The PDK used here is ASAP7 with modified .lib files: the timing, capacitance and power values were changed, while the .lef, .gds and wire RC files are unchanged. All results below are for the modified .lib, and differ from what the original PDK gives.

[config.mk]
export PLATFORM = asap7
export DESIGN_NAME = led_fade_pwm
export DESIGN_NICKNAME = d
export VERILOG_FILES = /design/src/rtl/led_fade_pwm.sv
export SDC_FILE = /design/constraint.sdc
export NUM_CORES = 1
export LEC_CHECK = 0
export BUFFER_PORTS_ARGS = -buffer_cell BUFx3_ASAP7_75t_R
export CAP_MARGIN = 5
export CORE_ASPECT_RATIO = 0.5
export CORE_MARGIN = 0.5
export CORE_UTILIZATION = 45
export CORNER = TC
export CTS_CLUSTER_DIAMETER = 30
export DETAILED_ROUTE_END_ITERATION = 8
export PLACE_DENSITY = 0.65
export SYNTH_ARGS = -nofsm -noshare
export SYNTH_HDL_FRONTEND = slang
export SYNTH_SLANG_ARGS = --single-unit
export TC_NLDM_LIB_FILES = /design/modified/asap7sc7p5t_AO_RVT_TT_nldm_211120.lib /design/modified/asap7sc7p5t_INVBUF_RVT_TT_nldm_220122.lib /design/modified/asap7sc7p5t_OA_RVT_TT_nldm_211120.lib /design/modified/asap7sc7p5t_SIMPLE_RVT_TT_nldm_211120.lib /design/modified/asap7sc7p5t_SEQ_RVT_TT_nldm_220123.lib
[constraint.sdc]
# times in ps, capacitances in fF
create_clock -name clk -period 680 [get_ports clk]
set_clock_uncertainty 15 [all_clocks]
set_input_delay 136 -clock clk [delete_from_list [all_inputs] [get_ports clk]]
set_output_delay 136 -clock clk [all_outputs]
set_load 0.5 [all_outputs]
[src/rtl/led_fade_pwm.sv]
`timescale 1ns/1ps
// NCH-channel LED PWM: shared 12-bit ramp, per-channel fade engine and an
// exponential/linear brightness curve, configured through an APB-style port.
module led_fade_pwm #(
    parameter int NCH = 8
) (
    input  logic           clk,
    input  logic           rst_n,
    input  logic           psel,
    input  logic           penable,
    input  logic           pwrite,
    input  logic [7:0]     paddr,
    input  logic [7:0]     pwdata,
    output logic [7:0]     prdata,
    output logic           pready,
    input  logic [7:0]     manual_level,
    output logic [NCH-1:0] pwm_out,
    output logic           fade_busy,
    output logic           period_start
);

    localparam logic [7:0]  ADDR_CTRL = 8'h00;
    localparam logic [7:0]  ADDR_RATE = 8'h01;
    localparam logic [7:0]  ADDR_TGT  = 8'h10;
    localparam logic [7:0]  ADDR_CUR  = 8'h20;
    localparam logic [11:0] CNT_LAST  = 12'hFFF;

    logic           en;
    logic           src;
    logic           exp_mode;
    logic [7:0]     rate;
    logic [7:0]     div_cnt;
    logic [11:0]    cnt;
    logic [7:0]     target  [NCH];
    logic [7:0]     current [NCH];
    logic [11:0]    duty    [NCH];

    logic           wr_stb;
    logic           wr_ctrl;
    logic           wr_rate;
    logic [NCH-1:0] wr_tgt;
    logic           any_tgt_wr;
    logic           wrap;
    logic           step;

    // Level {e,m}: e==0 is a linear toe, otherwise a 6-bit mantissa shifted by e-1.
    function automatic logic [11:0] curve(input logic [7:0] lvl, input logic exp_sel);
        logic [11:0] mant;
        logic [2:0]  e;
        mant = {6'd0, 1'b1, lvl[4:0]};
        e    = lvl[7:5];
        if (!exp_sel)
            return {lvl, 4'b0000};
        else if (e == 3'd0)
            return {7'd0, lvl[4:0]};
        else
            return mant << (e - 3'd1);
    endfunction

    // ------------------------------------------------------------------
    // Register port decode
    // ------------------------------------------------------------------
    assign wr_stb  = psel & penable & pwrite;
    assign wr_ctrl = wr_stb && (paddr == ADDR_CTRL);
    assign wr_rate = wr_stb && (paddr == ADDR_RATE);
    assign pready  = 1'b1;

    always_comb begin
        wr_tgt = '0;
        for (int i = 0; i < NCH; i++) begin
            wr_tgt[i] = wr_stb && (paddr == ADDR_TGT + 8'(i));
        end
    end

    assign any_tgt_wr = |wr_tgt;

    always_comb begin
        prdata = 8'h00;
        if (paddr == ADDR_CTRL)
            prdata = {5'b00000, exp_mode, src, en};
        else if (paddr == ADDR_RATE)
            prdata = rate;
        for (int i = 0; i < NCH; i++) begin
            if (paddr == ADDR_TGT + 8'(i))
                prdata = target[i];
            if (paddr == ADDR_CUR + 8'(i))
                prdata = current[i];
        end
    end

    // ------------------------------------------------------------------
    // Control, rate and target registers
    // ------------------------------------------------------------------
    always_ff @(posedge clk or negedge rst_n) begin
        if (!rst_n) begin
            en       <= 1'b1;
            src      <= 1'b0;
            exp_mode <= 1'b1;
            rate     <= 8'h00;
        end else begin
            if (wr_ctrl) begin
                en       <= pwdata[0];
                src      <= pwdata[1];
                exp_mode <= pwdata[2];
            end else if (any_tgt_wr) begin
                src <= 1'b1;
            end
            if (wr_rate)
                rate <= pwdata;
        end
    end

    // A register write to a target takes priority over the manual follow path.
    always_ff @(posedge clk or negedge rst_n) begin
        if (!rst_n) begin
            for (int i = 0; i < NCH; i++)
                target[i] <= 8'h00;
        end else begin
            for (int i = 0; i < NCH; i++) begin
                if (wr_tgt[i])
                    target[i] <= pwdata;
                else if (!src)
                    target[i] <= manual_level;
            end
        end
    end

    // ------------------------------------------------------------------
    // Ramp and wrap pulse
    // ------------------------------------------------------------------
    assign wrap = en && (cnt == CNT_LAST);

    always_ff @(posedge clk or negedge rst_n) begin
        if (!rst_n) begin
            cnt          <= 12'd0;
            period_start <= 1'b0;
        end else begin
            cnt          <= en ? cnt + 12'd1 : 12'd0;
            period_start <= wrap;
        end
    end

    // ------------------------------------------------------------------
    // Fade engine: divider counts wraps, one-code step on the RATE-th wrap
    // ------------------------------------------------------------------
    assign step = wrap && (rate != 8'd0) && (div_cnt >= rate - 8'd1) && !wr_rate;

    always_ff @(posedge clk or negedge rst_n) begin
        if (!rst_n) begin
            div_cnt <= 8'd0;
        end else if (wr_rate) begin
            div_cnt <= 8'd0;
        end else if (wrap && (rate != 8'd0)) begin
            div_cnt <= (div_cnt >= rate - 8'd1) ? 8'd0 : div_cnt + 8'd1;
        end
    end

    always_ff @(posedge clk or negedge rst_n) begin
        if (!rst_n) begin
            for (int i = 0; i < NCH; i++)
                current[i] <= 8'h00;
        end else if (en) begin
            for (int i = 0; i < NCH; i++) begin
                if (rate == 8'd0) begin
                    current[i] <= target[i];
                end else if (step) begin
                    if (current[i] < target[i])
                        current[i] <= current[i] + 8'd1;
                    else if (current[i] > target[i])
                        current[i] <= current[i] - 8'd1;
                end
            end
        end
    end

    always_comb begin
        fade_busy = 1'b0;
        for (int i = 0; i < NCH; i++) begin
            if (current[i] != target[i])
                fade_busy = 1'b1;
        end
    end

    // ------------------------------------------------------------------
    // Duty shadow (reloaded only at the wrap) and output compare
    // ------------------------------------------------------------------
    always_ff @(posedge clk or negedge rst_n) begin
        if (!rst_n) begin
            for (int i = 0; i < NCH; i++)
                duty[i] <= 12'd0;
            pwm_out <= '0;
        end else begin
            for (int i = 0; i < NCH; i++) begin
                if (wrap)
                    duty[i] <= curve(current[i], exp_mode);
                pwm_out[i] <= en && (cnt < duty[i]);
            end
        end
    end

endmodule

[asap7_excerpts/config.mk]
# Some lines of asap7/config.mk
# A value set with ?= is a default, which the design's own settings replace.
export DONT_USE_CELLS          = *x1p*_ASAP7* *xp*_ASAP7*
export DONT_USE_CELLS          += SDF* ICG*
export PLACE_DENSITY ?= 0.60
export MIN_ROUTING_LAYER       ?= M2
export MIN_CLK_ROUTING_LAYER   ?= M4
export MAX_ROUTING_LAYER       ?= M7
[asap7_excerpts/tech.lef]
# Some lines of asap7/lef/asap7_tech_1x_201209.lef
LAYER M2
  TYPE ROUTING ;
  DIRECTION HORIZONTAL ;
  WIDTH 0.018 ;
  PITCH 0.045 0.036 ;
END M2
LAYER M3
  TYPE ROUTING ;
  DIRECTION VERTICAL ;
  PITCH 0.036 ;
  WIDTH 0.018 ;
END M3
LAYER M4
  TYPE ROUTING ;
  DIRECTION HORIZONTAL ;
  PITCH 0.048 ;
  WIDTH 0.024 ;
END M4
LAYER M5
  TYPE ROUTING ;
  DIRECTION VERTICAL ;
  PITCH 0.048 ;
  WIDTH 0.024 ;
END M5
LAYER M6
  TYPE ROUTING ;
  DIRECTION HORIZONTAL ;
  PITCH 0.064 ;
  WIDTH 0.032 ;
END M6
LAYER M7
  TYPE ROUTING ;
  DIRECTION VERTICAL ;
  PITCH 0.064 ;
  WIDTH 0.032 ;
  TYPE ROUTING ;
  DIRECTION VERTICAL ;
END M7
# Some lines of asap7/lef/asap7sc7p5t_28_R_1x_220121a.lef
SITE asap7sc7p5t
  CLASS CORE ;
  SIZE 0.054 BY 0.270 ;
END asap7sc7p5t
[asap7_excerpts/setRC.tcl]
# Some lines of asap7/setRC.tcl
# Resistance in kohm and capacitance in fF, per um of wire. Final timing uses extracted values instead.
set_layer_rc -layer M2 -resistance 4.62311E-02 -capacitance 1.84542E-01
set_layer_rc -layer M3 -resistance 3.63251E-02 -capacitance 1.53955E-01
set_layer_rc -layer M4 -resistance 2.03083E-02 -capacitance 1.89434E-01
set_layer_rc -layer M5 -resistance 1.93005E-02 -capacitance 1.71593E-01
set_layer_rc -layer M6 -resistance 1.18619E-02 -capacitance 1.76146E-01
set_layer_rc -layer M7 -resistance 1.25311E-02 -capacitance 1.47030E-01
set_wire_rc -signal -resistance 3.23151E-02 -capacitance 1.73323E-01
set_wire_rc -clock -resistance 5.13971E-02 -capacitance 1.44549E-01
[asap7_excerpts/modified/cells.lib]
/* Modified .lib (not the original ASAP7 values) */
/* An excerpt, not the whole library; the values are the modified ones that the flow read. Cells:
   for some kinds of gate, the type with the most total area after synthesis of run 1. Some cells of
   the worst setup path after synthesis of run 1 are included. Some of that path's arcs have their
   delay table, with only the index points near the path's slews and loads. Of an arc's conditions,
   only those that set its delay on the path are kept. The other tables are samples, cut to their
   first index points. Units and nominal conditions, the same in each file, are given once.
   Everything else is left out. */
/* /design/modified/asap7sc7p5t_AO_RVT_TT_nldm_211120.lib (modified) */
library (asap7sc7p5t_AO_RVT_TT_nldm_211120) {
  delay_model : table_lookup;
  capacitive_load_unit (1,ff);
  leakage_power_unit : "1pW";
  time_unit : "1ps";
  voltage_unit : "1V";
  nom_voltage : 0.7;
  lu_table_template (delay_template_7x7_x1) {
    variable_1 : input_net_transition;
    variable_2 : total_output_net_capacitance;
  }
  power_lut_template (power_template_7x7_x1) {
    variable_1 : input_transition_time;
    variable_2 : total_output_net_capacitance;
  }
  cell (AO21x1_ASAP7_75t_R) {
    area : 0.08748;
    leakage_power () {
      value : 161.373;
    }
    pin (Y) {
      direction : output;
      function : "(A1 * A2) + (B)";
      internal_power () {
        related_pin : "B";
        when : "(!A1 * !A2)";
        rise_power (power_template_7x7_x1) {
          index_1 ("5, 10");
          index_2 ("0.72, 1.44, 2.88");
          values ( \
            "0.136447, 0.14192, 0.146401", \
            "0.130831, 0.135995, 0.14064" \
          );
        }
      }
    }
    pin (A1) {
      direction : input;
      capacitance : 0.66723;
      rise_capacitance : 0.66723;
      fall_capacitance : 0.656975;
    }
    pin (A2) {
      direction : input;
      capacitance : 0.684024;
      rise_capacitance : 0.684024;
      fall_capacitance : 0.683532;
    }
    pin (B) {
      direction : input;
      capacitance : 0.684884;
      rise_capacitance : 0.677412;
      fall_capacitance : 0.684884;
    }
  }
  cell (AOI221x1_ASAP7_75t_R) {
    area : 0.20412;
    pin (Y) {
      direction : output;
      function : "(!A1 * !B1 * !C) + (!A1 * !B2 * !C) + (!A2 * !B1 * !C) + (!A2 * !B2 * !C)";
      timing () {
        related_pin : "B2";
        timing_sense : negative_unate;
        timing_type : combinational;
        when : "(A1 * !A2 * B1 * !C)";
        cell_rise (delay_template_7x7_x1) {
          index_1 ("10, 20, 40");
          index_2 ("1.44, 2.88, 5.76");
          values ( \
            "16.4269, 23.6221, 37.933", \
            "18.6825, 25.8631, 40.1703", \
            "22.6343, 30.2598, 44.6993" \
          );
        }
      }
    }
    pin (A1) {
      direction : input;
      capacitance : 1.05873;
      rise_capacitance : 1.03868;
      fall_capacitance : 1.05873;
    }
    pin (A2) {
      direction : input;
      capacitance : 1.00255;
      rise_capacitance : 0.992144;
      fall_capacitance : 1.00255;
    }
    pin (B1) {
      direction : input;
      capacitance : 1.05835;
      rise_capacitance : 1.04342;
      fall_capacitance : 1.05835;
    }
    pin (B2) {
      direction : input;
      capacitance : 1.00933;
      rise_capacitance : 1.00188;
      fall_capacitance : 1.00933;
    }
    pin (C) {
      direction : input;
      capacitance : 1.0431;
      rise_capacitance : 1.0431;
      fall_capacitance : 1.04222;
    }
  }
}
/* /design/modified/asap7sc7p5t_INVBUF_RVT_TT_nldm_220122.lib (modified) */
library (asap7sc7p5t_INVBUF_RVT_TT_nldm_211120) {
  lu_table_template (delay_template_7x7_x1) {
    variable_1 : input_net_transition;
    variable_2 : total_output_net_capacitance;
  }
  cell (BUFx2_ASAP7_75t_R) {
    area : 0.0729;
    leakage_power () {
      value : 130.969;
    }
    pin (Y) {
      direction : output;
      function : "A";
    }
    pin (A) {
      direction : input;
      capacitance : 0.560993;
      rise_capacitance : 0.560993;
      fall_capacitance : 0.560941;
    }
  }
  cell (BUFx3_ASAP7_75t_R) {
    area : 0.08748;
    pin (Y) {
      direction : output;
      function : "A";
      timing () {
        related_pin : "A";
        timing_sense : positive_unate;
        timing_type : combinational;
        cell_rise (delay_template_7x7_x1) {
          index_1 ("10, 20, 40");
          index_2 ("1.44, 2.88, 5.76");
          values ( \
            "20.0164, 22.8186, 27.7545", \
            "23.8672, 26.6416, 31.5444", \
            "29.9837, 32.8407, 37.8255" \
          );
        }
      }
    }
    pin (A) {
      direction : input;
      capacitance : 0.661069;
      rise_capacitance : 0.661069;
      fall_capacitance : 0.661044;
    }
  }
  cell (INVx1_ASAP7_75t_R) {
    area : 0.04374;
    leakage_power () {
      value : 59.8558;
    }
    pin (Y) {
      direction : output;
      function : "!A";
      timing () {
        related_pin : "A";
        timing_sense : negative_unate;
        timing_type : combinational;
        cell_fall (delay_template_7x7_x1) {
          index_1 ("40, 80, 160");
          index_2 ("0.72, 1.44, 2.88, 5.76, 11.52");
          values ( \
            "19.5054, 26.1992, 36.1373, 51.522, 78.8728", \
            "25.5155, 34.8653, 48.799, 69.2995, 100.013", \
            "33.1022, 45.9212, 65.2173, 93.6806, 135.43" \
          );
        }
      }
    }
    pin (A) {
      direction : input;
      capacitance : 0.607529;
      rise_capacitance : 0.607529;
      fall_capacitance : 0.607254;
    }
  }
}
/* /design/modified/asap7sc7p5t_OA_RVT_TT_nldm_211120.lib (modified) */
library (asap7sc7p5t_OA_RVT_TT_nldm_211120) {
  lu_table_template (delay_template_7x7_x1) {
    variable_1 : input_net_transition;
    variable_2 : total_output_net_capacitance;
  }
  power_lut_template (power_template_7x7_x1) {
    variable_1 : input_transition_time;
    variable_2 : total_output_net_capacitance;
  }
  cell (OA211x2_ASAP7_75t_R) {
    area : 0.11664;
    leakage_power () {
      value : 145.77;
    }
    pin (Y) {
      direction : output;
      function : "(A1 * B * C) + (A2 * B * C)";
      timing () {
        related_pin : "A1";
        timing_sense : positive_unate;
        timing_type : combinational;
        cell_fall (delay_template_7x7_x1) {
          index_1 ("5, 10, 20, 40");
          index_2 ("1.44, 2.88");
          values ( \
            "35.1801, 39.5775", \
            "36.5231, 40.8875", \
            "39.1234, 43.5109", \
            "44.6374, 48.968" \
          );
        }
      }
      internal_power () {
        related_pin : "C";
        when : "(!A1 * A2 * B)";
        rise_power (power_template_7x7_x1) {
          index_1 ("5, 10");
          index_2 ("1.44, 2.88");
          values ( \
            "0.288273, 0.297742", \
            "0.285253, 0.294935" \
          );
        }
      }
    }
    pin (A1) {
      direction : input;
      capacitance : 0.488092;
      rise_capacitance : 0.483123;
      fall_capacitance : 0.488092;
    }
    pin (A2) {
      direction : input;
      capacitance : 0.516908;
      rise_capacitance : 0.516651;
      fall_capacitance : 0.516908;
    }
    pin (B) {
      direction : input;
      capacitance : 0.393812;
      rise_capacitance : 0.393812;
      fall_capacitance : 0.387549;
    }
    pin (C) {
      direction : input;
      capacitance : 0.404454;
      rise_capacitance : 0.404454;
      fall_capacitance : 0.395856;
    }
  }
}
/* /design/modified/asap7sc7p5t_SIMPLE_RVT_TT_nldm_211120.lib (modified) */
library (asap7sc7p5t_SIMPLE_RVT_TT_nldm_211120) {
  lu_table_template (delay_template_7x7_x1) {
    variable_1 : input_net_transition;
    variable_2 : total_output_net_capacitance;
  }
  cell (AND3x1_ASAP7_75t_R) {
    area : 0.08748;
    leakage_power () {
      value : 127.965;
    }
    pin (Y) {
      direction : output;
      function : "(A * B * C)";
      timing () {
        related_pin : "A";
        timing_sense : positive_unate;
        timing_type : combinational;
        cell_rise (delay_template_7x7_x1) {
          index_1 ("5, 10");
          index_2 ("0.72, 1.44");
          values ( \
            "24.0935, 28.2542", \
            "25.5189, 29.7316" \
          );
        }
      }
    }
    pin (A) {
      direction : input;
      capacitance : 0.53078;
      rise_capacitance : 0.530192;
      fall_capacitance : 0.53078;
    }
    pin (B) {
      direction : input;
      capacitance : 0.497714;
      rise_capacitance : 0.497714;
      fall_capacitance : 0.486991;
    }
    pin (C) {
      direction : input;
      capacitance : 0.497061;
      rise_capacitance : 0.497061;
      fall_capacitance : 0.485349;
    }
  }
  cell (FAx1_ASAP7_75t_R) {
    area : 0.20412;
    leakage_power () {
      value : 205.823;
    }
    pin (CON) {
      direction : output;
      function : "(!A * !B) + (!A * !CI) + (!B * !CI)";
      timing () {
        related_pin : "CI";
        timing_sense : negative_unate;
        timing_type : combinational;
        when : "(!A * B)";
        cell_rise (delay_template_7x7_x1) {
          index_1 ("20, 40, 80, 160, 320");
          index_2 ("0.72, 1.44, 2.88, 5.76, 11.52");
          values ( \
            "22.6285, 28.4031, 39.5897, 61.9291, 106.121", \
            "28.893, 34.8722, 46.0641, 68.2624, 112.527", \
            "37.6721, 45.7269, 59.0193, 81.4186, 125.022", \
            "49.8194, 60.3221, 78.114, 106.572, 152.471", \
            "66.1023, 79.9439, 103.757, 141.919, 201.704" \
          );
        }
      }
    }
    pin (SN) {
      direction : output;
      function : "(A * B * !CI) + (A * !B * CI) + (!A * B * CI) + (!A * !B * !CI)";
    }
    pin (A) {
      direction : input;
      capacitance : 1.88177;
      rise_capacitance : 1.87799;
      fall_capacitance : 1.88177;
    }
    pin (B) {
      direction : input;
      capacitance : 2.05661;
      rise_capacitance : 2.05574;
      fall_capacitance : 2.05661;
    }
    pin (CI) {
      direction : input;
      capacitance : 1.53929;
      rise_capacitance : 1.53707;
      fall_capacitance : 1.53929;
    }
  }
  cell (NAND2x1_ASAP7_75t_R) {
    area : 0.08748;
    leakage_power () {
      value : 59.3031;
    }
    pin (Y) {
      direction : output;
      function : "(!A) + (!B)";
      timing () {
        related_pin : "B";
        timing_sense : negative_unate;
        timing_type : combinational;
        cell_rise (delay_template_7x7_x1) {
          index_1 ("5, 10, 20, 40");
          index_2 ("0.72, 1.44");
          values ( \
            "10.4396, 14.2384", \
            "12.6009, 16.3291", \
            "16.5024, 20.8071", \
            "22.0421, 27.9153" \
          );
        }
      }
    }
    pin (A) {
      direction : input;
      capacitance : 1.18822;
      rise_capacitance : 1.18822;
      fall_capacitance : 1.14477;
    }
    pin (B) {
      direction : input;
      capacitance : 1.1884;
      rise_capacitance : 1.18661;
      fall_capacitance : 1.1884;
    }
  }
  cell (NOR2x1_ASAP7_75t_R) {
    area : 0.08748;
    leakage_power () {
      value : 72.2153;
    }
    pin (Y) {
      direction : output;
      function : "(!A * !B)";
      timing () {
        related_pin : "A";
        timing_sense : negative_unate;
        timing_type : combinational;
        cell_rise (delay_template_7x7_x1) {
          index_1 ("5, 10");
          index_2 ("0.72, 1.44");
          values ( \
            "8.73638, 11.3774", \
            "10.1517, 12.8136" \
          );
        }
      }
    }
    pin (A) {
      direction : input;
      capacitance : 1.16158;
      rise_capacitance : 1.11794;
      fall_capacitance : 1.16158;
    }
    pin (B) {
      direction : input;
      capacitance : 1.17993;
      rise_capacitance : 1.17993;
      fall_capacitance : 1.17706;
    }
  }
  cell (OR3x1_ASAP7_75t_R) {
    area : 0.08748;
    leakage_power () {
      value : 61.2476;
    }
    pin (Y) {
      direction : output;
      function : "(A) + (B) + (C)";
    }
    pin (A) {
      direction : input;
      capacitance : 0.692066;
      rise_capacitance : 0.692066;
      fall_capacitance : 0.689612;
    }
    pin (B) {
      direction : input;
      capacitance : 0.647083;
      rise_capacitance : 0.633839;
      fall_capacitance : 0.647083;
    }
    pin (C) {
      direction : input;
      capacitance : 0.647417;
      rise_capacitance : 0.632938;
      fall_capacitance : 0.647417;
    }
  }
  cell (OR5x1_ASAP7_75t_R) {
    area : 0.11664;
    pin (Y) {
      direction : output;
      function : "(A) + (B) + (C) + (D) + (E)";
      timing () {
        related_pin : "C";
        timing_sense : positive_unate;
        timing_type : combinational;
        cell_fall (delay_template_7x7_x1) {
          index_1 ("10, 20");
          index_2 ("0.72, 1.44");
          values ( \
            "39.2772, 43.3024", \
            "41.084, 45.1219" \
          );
        }
      }
    }
    pin (A) {
      direction : input;
      capacitance : 0.604493;
      rise_capacitance : 0.604493;
      fall_capacitance : 0.602897;
    }
    pin (B) {
      direction : input;
      capacitance : 0.54951;
      rise_capacitance : 0.536043;
      fall_capacitance : 0.54951;
    }
    pin (C) {
      direction : input;
      capacitance : 0.547567;
      rise_capacitance : 0.533713;
      fall_capacitance : 0.547567;
    }
    pin (D) {
      direction : input;
      capacitance : 0.548304;
      rise_capacitance : 0.534738;
      fall_capacitance : 0.548304;
    }
    pin (E) {
      direction : input;
      capacitance : 0.591954;
      rise_capacitance : 0.577406;
      fall_capacitance : 0.591954;
    }
  }
  cell (TIEHIx1_ASAP7_75t_R) {
    area : 0.04374;
    leakage_power () {
      value : 0.640088;
    }
    pin (H) {
      direction : output;
      function : "1";
    }
  }
  cell (XNOR2x2_ASAP7_75t_R) {
    area : 0.16038;
    leakage_power () {
      value : 153.749;
    }
    pin (Y) {
      direction : output;
      function : "(A * B) + (!A * !B)";
      timing () {
        related_pin : "A";
        timing_sense : negative_unate;
        timing_type : combinational;
        when : "!B";
        cell_fall (delay_template_7x7_x1) {
          index_1 ("20, 40");
          index_2 ("1.44, 2.88, 5.76");
          values ( \
            "35.0707, 38.361, 43.7553", \
            "39.3123, 42.6069, 48.0082" \
          );
        }
      }
    }
    pin (A) {
      direction : input;
      capacitance : 1.30336;
      rise_capacitance : 1.29765;
      fall_capacitance : 1.30336;
    }
    pin (B) {
      direction : input;
      capacitance : 1.26007;
      rise_capacitance : 1.26007;
      fall_capacitance : 1.11993;
    }
  }
}
/* /design/modified/asap7sc7p5t_SEQ_RVT_TT_nldm_220123.lib (modified) */
library (asap7sc7p5t_SEQ_RVT_TT_nldm_220123) {
  lu_table_template (delay_template_7x7) {
    variable_1 : input_net_transition;
    variable_2 : total_output_net_capacitance;
  }
  power_lut_template (passive_power_template_7x1) {
    variable_1 : input_transition_time;
  }
  cell (DFFASRHQNx1_ASAP7_75t_R) {
    area : 0.37908;
    leakage_power () {
      value : 346.266;
    }
    pin (QN) {
      direction : output;
      function : "IQN";
      timing () {
        related_pin : "CLK";
        timing_sense : non_unate;
        timing_type : rising_edge;
        cell_rise (delay_template_7x7) {
          index_1 ("5, 10");
          index_2 ("0.72, 1.44");
          values ( \
            "47.696, 52.5195", \
            "49.3, 54.1219" \
          );
        }
      }
    }
    pin (CLK) {
      direction : input;
      capacitance : 0.425867;
      rise_capacitance : 0.425867;
      fall_capacitance : 0.424208;
      internal_power () {
        when : "(!D * !RESETN * !SETN * !QN)";
        rise_power (passive_power_template_7x1) {
          index_1 ("5, 10");
          values ( \
            "0.232302, 0.229774" \
          );
        }
      }
    }
    pin (D) {
      direction : input;
      capacitance : 0.516745;
      rise_capacitance : 0.516745;
      fall_capacitance : 0.514055;
    }
    pin (RESETN) {
      direction : input;
      capacitance : 0.680607;
      rise_capacitance : 0.680607;
      fall_capacitance : 0.678338;
    }
    pin (SETN) {
      direction : input;
      capacitance : 0.993094;
      rise_capacitance : 0.991061;
      fall_capacitance : 0.993094;
    }
    ff (IQN,IQNN) {
      clear : "!SETN";
      clocked_on : "CLK";
      next_state : "!D";
      preset : "!RESETN";
    }
  }
}
(results with the modified .lib)
# Use of the excerpt's cells after synthesis of run 1
[synth_cell_usage] cell_type="DFFASRHQNx1" count=264 area_um2=100.077
[synth_cell_usage] cell_type="OA211x2" count=212 area_um2=24.728
[synth_cell_usage] cell_type="AO21x1" count=204 area_um2=17.846
[synth_cell_usage] cell_type="BUFx2" count=203 area_um2=14.799
[synth_cell_usage] cell_type="INVx1" count=299 area_um2=13.078
[synth_cell_usage] cell_type="NAND2x1" count=138 area_um2=12.072
[synth_cell_usage] cell_type="XNOR2x2" count=67 area_um2=10.745
[synth_cell_usage] cell_type="OR3x1" count=121 area_um2=10.585
[synth_cell_usage] cell_type="FAx1" count=32 area_um2=6.532
[synth_cell_usage] cell_type="AND3x1" count=64 area_um2=5.599
[synth_cell_usage] cell_type="NOR2x1" count=47 area_um2=4.112
[synth_cell_usage] cell_type="OR5x1" count=12 area_um2=1.400
[synth_cell_usage] cell_type="BUFx3" count=15 area_um2=1.312
[synth_cell_usage] cell_type="AOI221x1" count=5 area_um2=1.021
[synth_cell_usage] cell_type="TIEHIx1" count=1 area_um2=0.044
[synth_cell_usage] cell_type="other types (35)" count=800 area_um2=95.674
[synth_cell_usage] cell_type="all cells" count=2484 area_um2=319.623

# Slew, load and delay along the worst setup path after synthesis of run 1
# No wires, ideal clock.
[synth_path_start] path_kind="flip-flop to flip-flop" launch_clk_at_ps=0.0
[synth_arcs] cell_type="DFFASRHQNx1" arc="CLK->QN" edges="rise->rise" input_slew_ps=0.0 load_fF=0.66 cell_delay_ps=45.7 out_arrival_ps=45.7
[synth_arcs] cell_type="BUFx3" arc="A->Y" edges="rise->rise" input_slew_ps=17.2 load_fF=4.89 cell_delay_ps=29.0 out_arrival_ps=74.7
[synth_arcs] cell_type="XNOR2x2" arc="A->Y" edges="rise->fall" input_slew_ps=21.8 load_fF=0.39 cell_delay_ps=33.0 out_arrival_ps=107.7
[synth_arcs] cell_type="OA211x2" arc="B->Y" edges="fall->fall" input_slew_ps=8.0 load_fF=1.98 cell_delay_ps=41.8 out_arrival_ps=149.5
[synth_arcs] cell_type="OA211x2" arc="B->Y" edges="fall->fall" input_slew_ps=19.3 load_fF=1.01 cell_delay_ps=43.0 out_arrival_ps=192.5
[synth_arcs] cell_type="AOI221x1" arc="B2->Y" edges="fall->rise" input_slew_ps=15.7 load_fF=4.08 cell_delay_ps=30.9 out_arrival_ps=223.4
[synth_arcs] cell_type="INVx1" arc="A->Y" edges="rise->fall" input_slew_ps=52.7 load_fF=8.10 cell_delay_ps=68.7 out_arrival_ps=292.1
[synth_arcs] cell_type="FAx1" arc="CI->CON" edges="fall->rise" input_slew_ps=91.2 load_fF=0.61 cell_delay_ps=38.1 out_arrival_ps=330.1
[synth_arcs] cell_type="INVx1" arc="A->Y" edges="rise->fall" input_slew_ps=52.0 load_fF=1.54 cell_delay_ps=29.6 out_arrival_ps=359.7
[synth_arcs] cell_type="FAx1" arc="CI->CON" edges="fall->rise" input_slew_ps=32.8 load_fF=0.61 cell_delay_ps=25.7 out_arrival_ps=385.4
[synth_arcs] cell_type="INVx1" arc="A->Y" edges="rise->fall" input_slew_ps=49.9 load_fF=1.54 cell_delay_ps=29.1 out_arrival_ps=414.5
[synth_arcs] cell_type="FAx1" arc="CI->CON" edges="fall->rise" input_slew_ps=32.2 load_fF=1.74 cell_delay_ps=34.7 out_arrival_ps=449.2
[synth_arcs] cell_type="INVx1" arc="A->Y" edges="rise->fall" input_slew_ps=64.4 load_fF=1.54 cell_delay_ps=32.3 out_arrival_ps=481.5
[synth_arcs] cell_type="FAx1" arc="CI->CON" edges="fall->rise" input_slew_ps=36.3 load_fF=3.60 cell_delay_ps=50.4 out_arrival_ps=531.9
[synth_arcs] cell_type="INVx1" arc="A->Y" edges="rise->fall" input_slew_ps=91.3 load_fF=0.55 cell_delay_ps=24.3 out_arrival_ps=556.2
[synth_arcs] cell_type="OA21x2" arc="A1->Y" edges="fall->fall" input_slew_ps=30.1 load_fF=0.49 cell_delay_ps=30.7 out_arrival_ps=586.9
[synth_arcs] cell_type="OA211x2" arc="A1->Y" edges="fall->fall" input_slew_ps=10.6 load_fF=0.55 cell_delay_ps=34.0 out_arrival_ps=620.9
[synth_arcs] cell_type="OR5x1" arc="C->Y" edges="fall->fall" input_slew_ps=16.1 load_fF=1.19 cell_delay_ps=43.0 out_arrival_ps=663.9
[synth_arcs] cell_type="NAND2x1" arc="B->Y" edges="fall->rise" input_slew_ps=17.6 load_fF=0.52 cell_delay_ps=14.4 out_arrival_ps=678.3
[synth_path_end] arrival_ps=678.3 required_time_ps=641.0 path_slack_ps=-37.3

(results with the modified .lib)
==> metrics.cfg, run 1 <==
[clocking]
clk_pin_slew_ps = 20
clock_sinks = 264
cts_root_buf = BUFx8
clk_latency_ps = 106
cts_made_buffers = 15
tritoncts = built
htree_levels = 1
hold_buffers = 0
clockBufferDepth = 3

[synth]
yosys.area.top_type_share_pct = 31.3
synth_cells = 2484
yosys_register_bits = 264
seq_area_frac_synth_pct = 31.3
synth_most_common_cell = INVx1
yosysTopAreaCell = DFFASRHQNx1
synth_flop_cell = DFFASRHQNx1
async_reset_ff_share_pct = 100
netlist_area_um2 = 320
ys_types = 50
yosys_warnings = 1
syn-mean-instance-area_um2 = 0.129
synthTopCellsByArea = DFFASRHQNx1 31%, OA211x2 7.7%, AO21x1 5.6%, OA21x2 5.4%, BUFx2 4.6%
synthTopCellsByCount = 299 x INVx1, 264 x DFFASRHQNx1, 212 x OA211x2, 204 x AO21x1, 203 x BUFx2

[sta]
timing.final.crit_share_pct = 97.1
fmax_ghz = 1.51
slew_violations = 0
final-hold-violation-count = 0
setup_tns_ps = 0
fin_crit_ps = 660
final-setup-viol-count = 0
hold_slack_ps = 21.7
worst_pin_slew_ps = 231
max-slew-margin-rel_pct = 27.8
worst_slack_ps = 19.9

[routing]
ant_nets = 0
drt-total-wl_um = 9570
avgViaCountPerCell = 9.16
first_pass_iters = 4
wire_per_inst_um = 3.27
wl_m2_um = 3480
wl_m4_um = 1720
drtIter0Drc = 975
dr_total_vias = 26800
wl_m3_um = 4190
drc = 0

[grt]
m4_usage_pct = 5.79
grt_pass1_vias = 21900
grt_pass1_wl_um = 13800
grt_max_degree = 89
grt.total_usage_pct = 14.7
grt-ovfl-total = 0
gr-usage-m3_pct = 26.1
grtUsagem2_pct = 38.9
busiest_layer = M2

[finish]
final_util_pct = 49.1
layout-drive-gt1-share_pct = 34.2
final_cell_count_no_fill = 2930
stdcell_area_um2 = 344
num-nets-final = 2810
diodes = 0
areaGrowthSynthToFinish_pct = 7.78
fill_cells = 3620

[die]
initial_utilization_pct = 45.6
core_um2 = 701
io_pins = 48
die_height_um = 19.8
die_w_um = 38.7
num_rows = 69
dieArea_um2 = 768

[worst_setup_path]
slowest_stage = FAx1
crit_path_start_kind = flop
cpPeakStageDelay_ps = 70
cp-end-kind = flop
critPathKind = flop to flop
worstPathArrival_ps = 727
rrSetupSlack_ps = 20
required_ps = 747
crit_top_cell = FAx1
timing.critical_path.fanout_max = 7
crit_chain = INVx1, OA211x2, AO221x1, OA211x2, OA22x2, INVx2, FAx1, INVx1, FAx1, INVx1, FAx1, FAx1, AOI21x1, OA211x2, OR5x1, OAI21x1

[placement]
gp_congestion = 0.646
dp_cells = 2903
dp.final_hpwl_um = 7000
dp_slack_ps = 20.4
placed_area_um2 = 338
place.port_buffers = 46

[power]
ir_worst_vdd_mv = 1.88
power.total_mw = 1.33
p_per_area_nw_per_um2 = 3860
leakagePower_nw = 333

[job]
maxCapViolCount = 0

[worst_hold_path]
hp-class = primary input to async pin

[run_status]
status = finished clean

[sequential cells by signal, summed over array words and instances (netlist names), 8 cells and up]
| signal | flops |
|---|---|
| current | 64 |
| div_cnt | 8 |
| pwm_out | 8 |
| target | 64 |
| cnt | 12 |
| duty | 96 |
| rate | 8 |
[area by class of cell]
cell class	count	area (um^2)	area share (%)
clock buffer	22	5.38	1.56
sequential	264	100	29.1
tap	173	5.04	1.46
inverter	309	13.8	4.00
clock inverter	3	0.496	0.144
tie	265	11.6	3.36
multi-input combinational	1689	189	54.9
timing repair buffer	205	18.8	5.47
[cell families after synthesis]
family	share of synthesized area (%)
AO/OA/AOI/OAI	34.0
XOR/XNOR	4.06
adder cells (fa/ha/maj)	3.77
buffers and inverters	9.46
flip-flops	31.3
other	0.0137
AND/OR/NAND/NOR	17.4
[placed cells by master, fill, tap and decap left out, types with 61 or more instances in the layout]
cell / synthesis / layout
OR3x1: 121 / 121
DFFASRHQNx1: 264 / 264
TIEHIx1: 1 / 265
AO21x1: 204 / 204
XNOR2x2: 67 / 67
OA211x2: 212 / 212
AND3x1: 64 / 64
OAI21x1: 73 / 73
NAND2x1: 138 / 138
BUFx3: 15 / 195
AND2x2: 61 / 61
OA21x2: 168 / 168
INVx1: 299 / 294
[critical path, delay by kind of cell (launching register included)]
family          cells  cell delay, ps
compound gates      7             229
flops               1              65
fa+ha+maj           4             153
simple gates        1              44
buf+inv             4             130
[final timing paths]
| kind | from | endpoint | depth (start not counted) |
|---|---|---|---|
| max in group asynchronous | rst_n | target[43] | 2 |
| setup reg to reg | target[56] | current[63] | 16 |
| hold reg to reg | duty[8] | duty[8] | 1 |
| min in group clk | duty[8] | duty[8] | 1 |
| hold / removal | rst_n | div_cnt[3] | 1 |
| setup / recovery | target[56] | current[63] | 16 |
[timing repair]
action / 4_1_cts / 5_1_grt
setup buffers: 0 / 1
setup endpoints to repair: 0 / 2
resized for setup: 0 / 1
[where the power goes]
part,switching (mW),internal [mW]
sequential,0.0715,0.328
combinational,0.260,0.336
clock,0.164,0.167
[per-layer routing]
layer	part of all wire (%)	up-vias
M7	0.073	-
M6	0.10	4
M5	1.7	12
M4	18	174
M3	44	2616
M2	36	15000
M1	-	9072
Note: power is estimated with default switching activity, not from simulation.
==> run 2: changes to the inputs <==
--- a/config.mk
+++ b/config.mk
@@ -9,11 +9,11 @@
 export CAP_MARGIN = 5
 export CORE_ASPECT_RATIO = 0.5
 export CORE_MARGIN = 0.5
-export CORE_UTILIZATION = 45
+export CORE_UTILIZATION = 58
 export CORNER = TC
 export CTS_CLUSTER_DIAMETER = 30
 export DETAILED_ROUTE_END_ITERATION = 8
-export PLACE_DENSITY = 0.65
+export PLACE_DENSITY = 0.85
 export SYNTH_ARGS = -nofsm -noshare
 export SYNTH_HDL_FRONTEND = slang
 export SYNTH_SLANG_ARGS = --single-unit
(results with the modified .lib)
==> metrics.cfg, run 2 (synthesis gave the netlist of run 1 again) <==
[worst_setup_path]
critPathKind = flop to flop
slowest_stage = FAx1
crit_top_cell = FAx1
worstPathArrival_ps = 733
timing.critical_path.fanout_max = 7
required_ps = 753
cp-end-kind = flop
crit_path_start_kind = flop
crit_chain = INVx1, OA211x2, AO221x1, OA211x2, OA22x2, INVx2, FAx1, INVx1, FAx1, INVx1, FAx1, FAx1, AOI21x1, OA211x2, OR5x1, OAI21x1
path_buf_inv = 4
cpPeakStageDelay_ps = 70
critical_path.top_delay_family = compound AO/OA/AOI/OAI gates

[finish]
stdcell_area_um2 = 342
diodes = 0
final_cell_count_no_fill = 2885
final_common_cell = INVx1
top_regs = duty: 96 flops, current: 64 flops, target: 64 flops
largest-register = duty
layout-drive-gt1-share_pct = 33.5
num-nets-final = 2785
layout.cells.most_common_list = 296 x INVx1, 265 x TIEHIx1, 264 x DFFASRHQNx1
largest_reg_flops = 96
areaGrowthSynthToFinish_pct = 6.95

[run_status]
status = finished clean

[clocking]
clk_latency_ps = 107
cts_root_buf = BUFx8
cts_made_buffers = 15
clk_pin_slew_ps = 22
cts_resized = 0
cts_setup_buffers = 0
hold_buffers = 0
clock_sinks = 264
htree_levels = 1
tritoncts = built
clockBufferDepth = 3

[sta]
worst_pin_slew_ps = 281
fin_crit_ps = 659
worst_slack_ps = 20.6
timing.final.crit_share_pct = 97.0
max-slew-margin-rel_pct = 12.1
slew_violations = 0
hold_slack_ps = 38.4
final-setup-viol-count = 0
fmax_ghz = 1.52
final-hold-violation-count = 0
rsz0062_at_grt = false
setup_tns_ps = 0

[power]
p_per_area_nw_per_um2 = 3870
leakagePower_nw = 328
ir_worst_vdd_mv = 2.38

[grt]
grt.total_usage_pct = 17.5
grt-ovfl-total = 0
grtUsagem2_pct = 42.3
grt_pass1_wl_um = 13000
grt_pass1_vias = 22400
gr-usage-m3_pct = 32.3
grt_max_degree = 143
m4_usage_pct = 8.98
busiest_layer = M2

[die]
initial_utilization_pct = 58.5
io_pins = 48
dieArea_um2 = 602
core_um2 = 546
die_height_um = 17.6
die_w_um = 34.2
num_rows = 61

[placement]
dp.final_hpwl_um = 6440
placed_area_um2 = 335
place.port_buffers = 46
dp_slack_ps = 26.4
gp_congestion = 0.694
dp_cells = 2860

[worst_hold_path]
hp-class = flop to flop

[routing]
avgViaCountPerCell = 9.28
wire_per_inst_um = 3.08
wl_m3_um = 3950
ant_nets = 0
drt-total-wl_um = 8880
wl_m2_um = 2560
dr_total_vias = 26800
drc = 0
wl_m4_um = 2070
drtIter0Drc = 855
first_pass_iters = 7

[job]
maxCapViolCount = 0

-- run 2: cell types whose count changed in the layout (fill, tap and decap cells not counted), sizes merged --
cell	change
BUF	-29
CKINVDC	+1
INV	+3
-- run 2: area by class of cell --
class | instances | area (um^2)
clock inverters | 7 | 1.21
fillers | 2686 | 204
tie cells | 265 | 11.6
well taps | 153 | 4.46
flip-flops and latches | 264 | 100
multi-input cells | 1689 | 189
repair buffers | 180 | 16.3
clock buffers | 18 | 5.16
inverters | 309 | 13.8
-- run 2: power breakdown --
group	switching, mW	total, mW	leakage [nW]	internal, mW
Clock	0.172	0.342	9.01	0.170
Sequential	0.0778	0.405	51.7	0.328
Combinational	0.246	0.575	268	0.329
-- run 2: layer usage --
layer | vias to the layer above | share of wire (%)
M7 | - | 0.24
M6 | 10 | 0.23
M5 | 39 | 3.0
M4 | 287 | 23
M3 | 3279 | 44
M2 | 14100 | 29
M1 | 9026 | -
-- run 2: final timing paths --
path	start	end	slack, ps	cells past startpoint
max	target[56]	current[63]	21	16
min	duty[62]	duty[62]	38	1
max reg2reg	target[56]	current[63]	21	16
min reg2reg	duty[62]	duty[62]	38	1
max in group asynchronous	rst_n	duty[51]	424	2
min in group asynchronous	rst_n	current[62]	42	1
-- run 2: stage by stage --
| stage | util, % | total power [mW] |
|---|---|---|
| floorplan | - | 0.880 |
| global placement | 61.4 | 0.970 |
| detailed placement | 61.4 | 0.977 |
| CTS | 62.6 | 1.31 |
| global route | 62.6 | 1.35 |
| finish | 62.6 | 1.32 |
==> run 3: changes to the inputs <==
--- a/config.mk
+++ b/config.mk
@@ -13,7 +13,7 @@
 export CORNER = TC
 export CTS_CLUSTER_DIAMETER = 30
 export DETAILED_ROUTE_END_ITERATION = 8
-export PLACE_DENSITY = 0.85
+export PLACE_DENSITY = 0.88
 export SYNTH_ARGS = -nofsm -noshare
 export SYNTH_HDL_FRONTEND = slang
 export SYNTH_SLANG_ARGS = --single-unit
(results with the modified .lib)
==> metrics.cfg, run 3 (synthesis gave the netlist of run 1 again) <==
[routing]
avgViaCountPerCell = 9.30
wl_m4_um = 2080
wire_per_inst_um = 3.02
wl_m2_um = 2400
drt-total-wl_um = 8710
wl_m3_um = 3940
drtIter0Drc = 1063
first_pass_iters = 5
drc = 0
routed.top_layer = M6
ant_nets = 0
dr_total_vias = 26800

[grt]
grt.total_usage_pct = 17.2
grt-ovfl-total = 0
grt_max_degree = 96
grt_pass1_vias = 22400
grt_pass1_wl_um = 12900

[clocking]
clock_sinks = 264
htree_levels = 1
cts_setup_buffers = 0
cts_made_buffers = 14
tritoncts = built
hold_buffers = 0
clockBufferDepth = 3
clk_latency_ps = 107
cts_resized = 0
cts_root_buf = BUFx8
clk_pin_slew_ps = 24

[worst_setup_path]
cpPeakStageDelay_ps = 70
rr_worst_depth = 16
worstPathArrival_ps = 732
critPathKind = flop to flop
slowest_stage = FAx1
required_ps = 751
rrSetupSlack_ps = 19
crit_top_cell = FAx1
r2r-end = current[63]
crit_chain = INVx1, OA211x2, AO221x1, OA211x2, OA22x2, INVx2, FAx1, INVx1, FAx1, INVx1, FAx1, FAx1, AOI21x1, OA211x2, OR5x1, OAI21x1
crit_path_start_kind = flop
timing.critical_path.fanout_max = 7
cp-end-kind = flop
r2r-start = target[56]

[die]
dieArea_um2 = 602
die_w_um = 34.2
num_rows = 61
die_height_um = 17.6
core_um2 = 546
io_pins = 48
initial_utilization_pct = 58.5

[power]
p_per_area_nw_per_um2 = 3800
internal-power_mw = 0.814
comb_power_share_pct = 43.9
seqPwrFrac_pct = 31.9
power.total_mw = 1.30
ir_worst_vdd_mv = 2.11
leakagePower_nw = 328
power_switching_mw = 0.482
power_frac_clock_pct = 24.3
p_sw_share_pct = 37.2

[sta]
rsz0062_at_grt = false
final-hold-violation-count = 0
worst_pin_slew_ps = 268
setup_tns_ps = 0
fmax_ghz = 1.51
max-slew-margin-rel_pct = 16.1
slew_violations = 0
fin_crit_ps = 661
timing.final.crit_share_pct = 97.2
final-setup-viol-count = 0

[placement]
dp.final_hpwl_um = 6340
gp_congestion = 0.695
place.port_buffers = 46
dp_cells = 2862
placed_area_um2 = 336

[finish]
final_common_cell = INVx1
layout-drive-gt1-share_pct = 33.5
largest_reg_flops = 96
areaGrowthSynthToFinish_pct = 6.72
layout.cells.most_common_list = 296 x INVx1, 265 x TIEHIx1, 264 x DFFASRHQNx1
regArea_um2 = 100
largest-register = duty
num-nets-final = 2786
multiInputGateArea_um2 = 189
fill_cells = 2551
top_regs = duty: 96 flops, current: 64 flops, target: 64 flops
stdcell_area_um2 = 341
final_cell_count_no_fill = 2886
diodes = 0

[run_status]
status = finished clean

[worst_hold_path]
hp-class = primary input to async pin

[job]
maxCapViolCount = 0

[run 3: per-layer routing]
metal / global-route usage, % / up-vias
M1: - / 9024
M2: 41.6 / 14000
M3: 32.6 / 3461
M4: 8.02 / 334
M5: 2.94 / 19
M6: 0 / 0
M7: 0 / -
[run 3: area by class of cell]
class,count,share of cell area (%)
inverters,309,4.03
clock buffers,20,1.50
clock inverters,4,0.0898
multi-input cells,1689,55.5
repair buffers,182,4.85
flip-flops and latches,264,29.3
tie cells,265,3.40
well taps,153,1.31
[run 3: critical path: cells and delay by family (launching register included)]
family,cells,cell delay (ps)
flops,1,65
fa+ha+maj,4,158
compound gates,7,227
buf+inv,4,130
simple gates,1,44
[run 3: power by group through the flow]
stage / Combinational (mW) / Clock (mW) / Sequential [mW]
2_1_floorplan: 0.492 / 0 / 0.388
3_3_place_gp: 0.551 / 0 / 0.416
3_5_place_dp: 0.558 / 0 / 0.417
4_1_cts: 0.561 / 0.313 / 0.409
5_1_grt: 0.583 / 0.325 / 0.413
6_report: 0.569 / 0.315 / 0.413
[run 3: worst max-delay path by stage]
stage | start | endpoint | slack (ps)
3_5_place_dp | target[56] | current[63] | 26
5_1_grt | target[47] | current[47] | 0.3
6_report | target[56] | current[63] | 19
3_3_place_gp | target[56] | current[63] | 37
4_1_cts | target[56] | current[63] | 27
2_1_floorplan | current[15] | current[15] | -4
[run 3: metrics by stage]
stage	hold slack [ps]	utilization [%]	worst slack (ps)
4_1_cts	38.2	62.5	26.6
5_1_grt	35.2	62.5	0.335
6_report	35.0	62.5	19.4
3_3_place_gp	38.3	61.5	36.8
2_1_floorplan	36.4	-	-4.45
3_5_place_dp	38.8	61.5	26.4
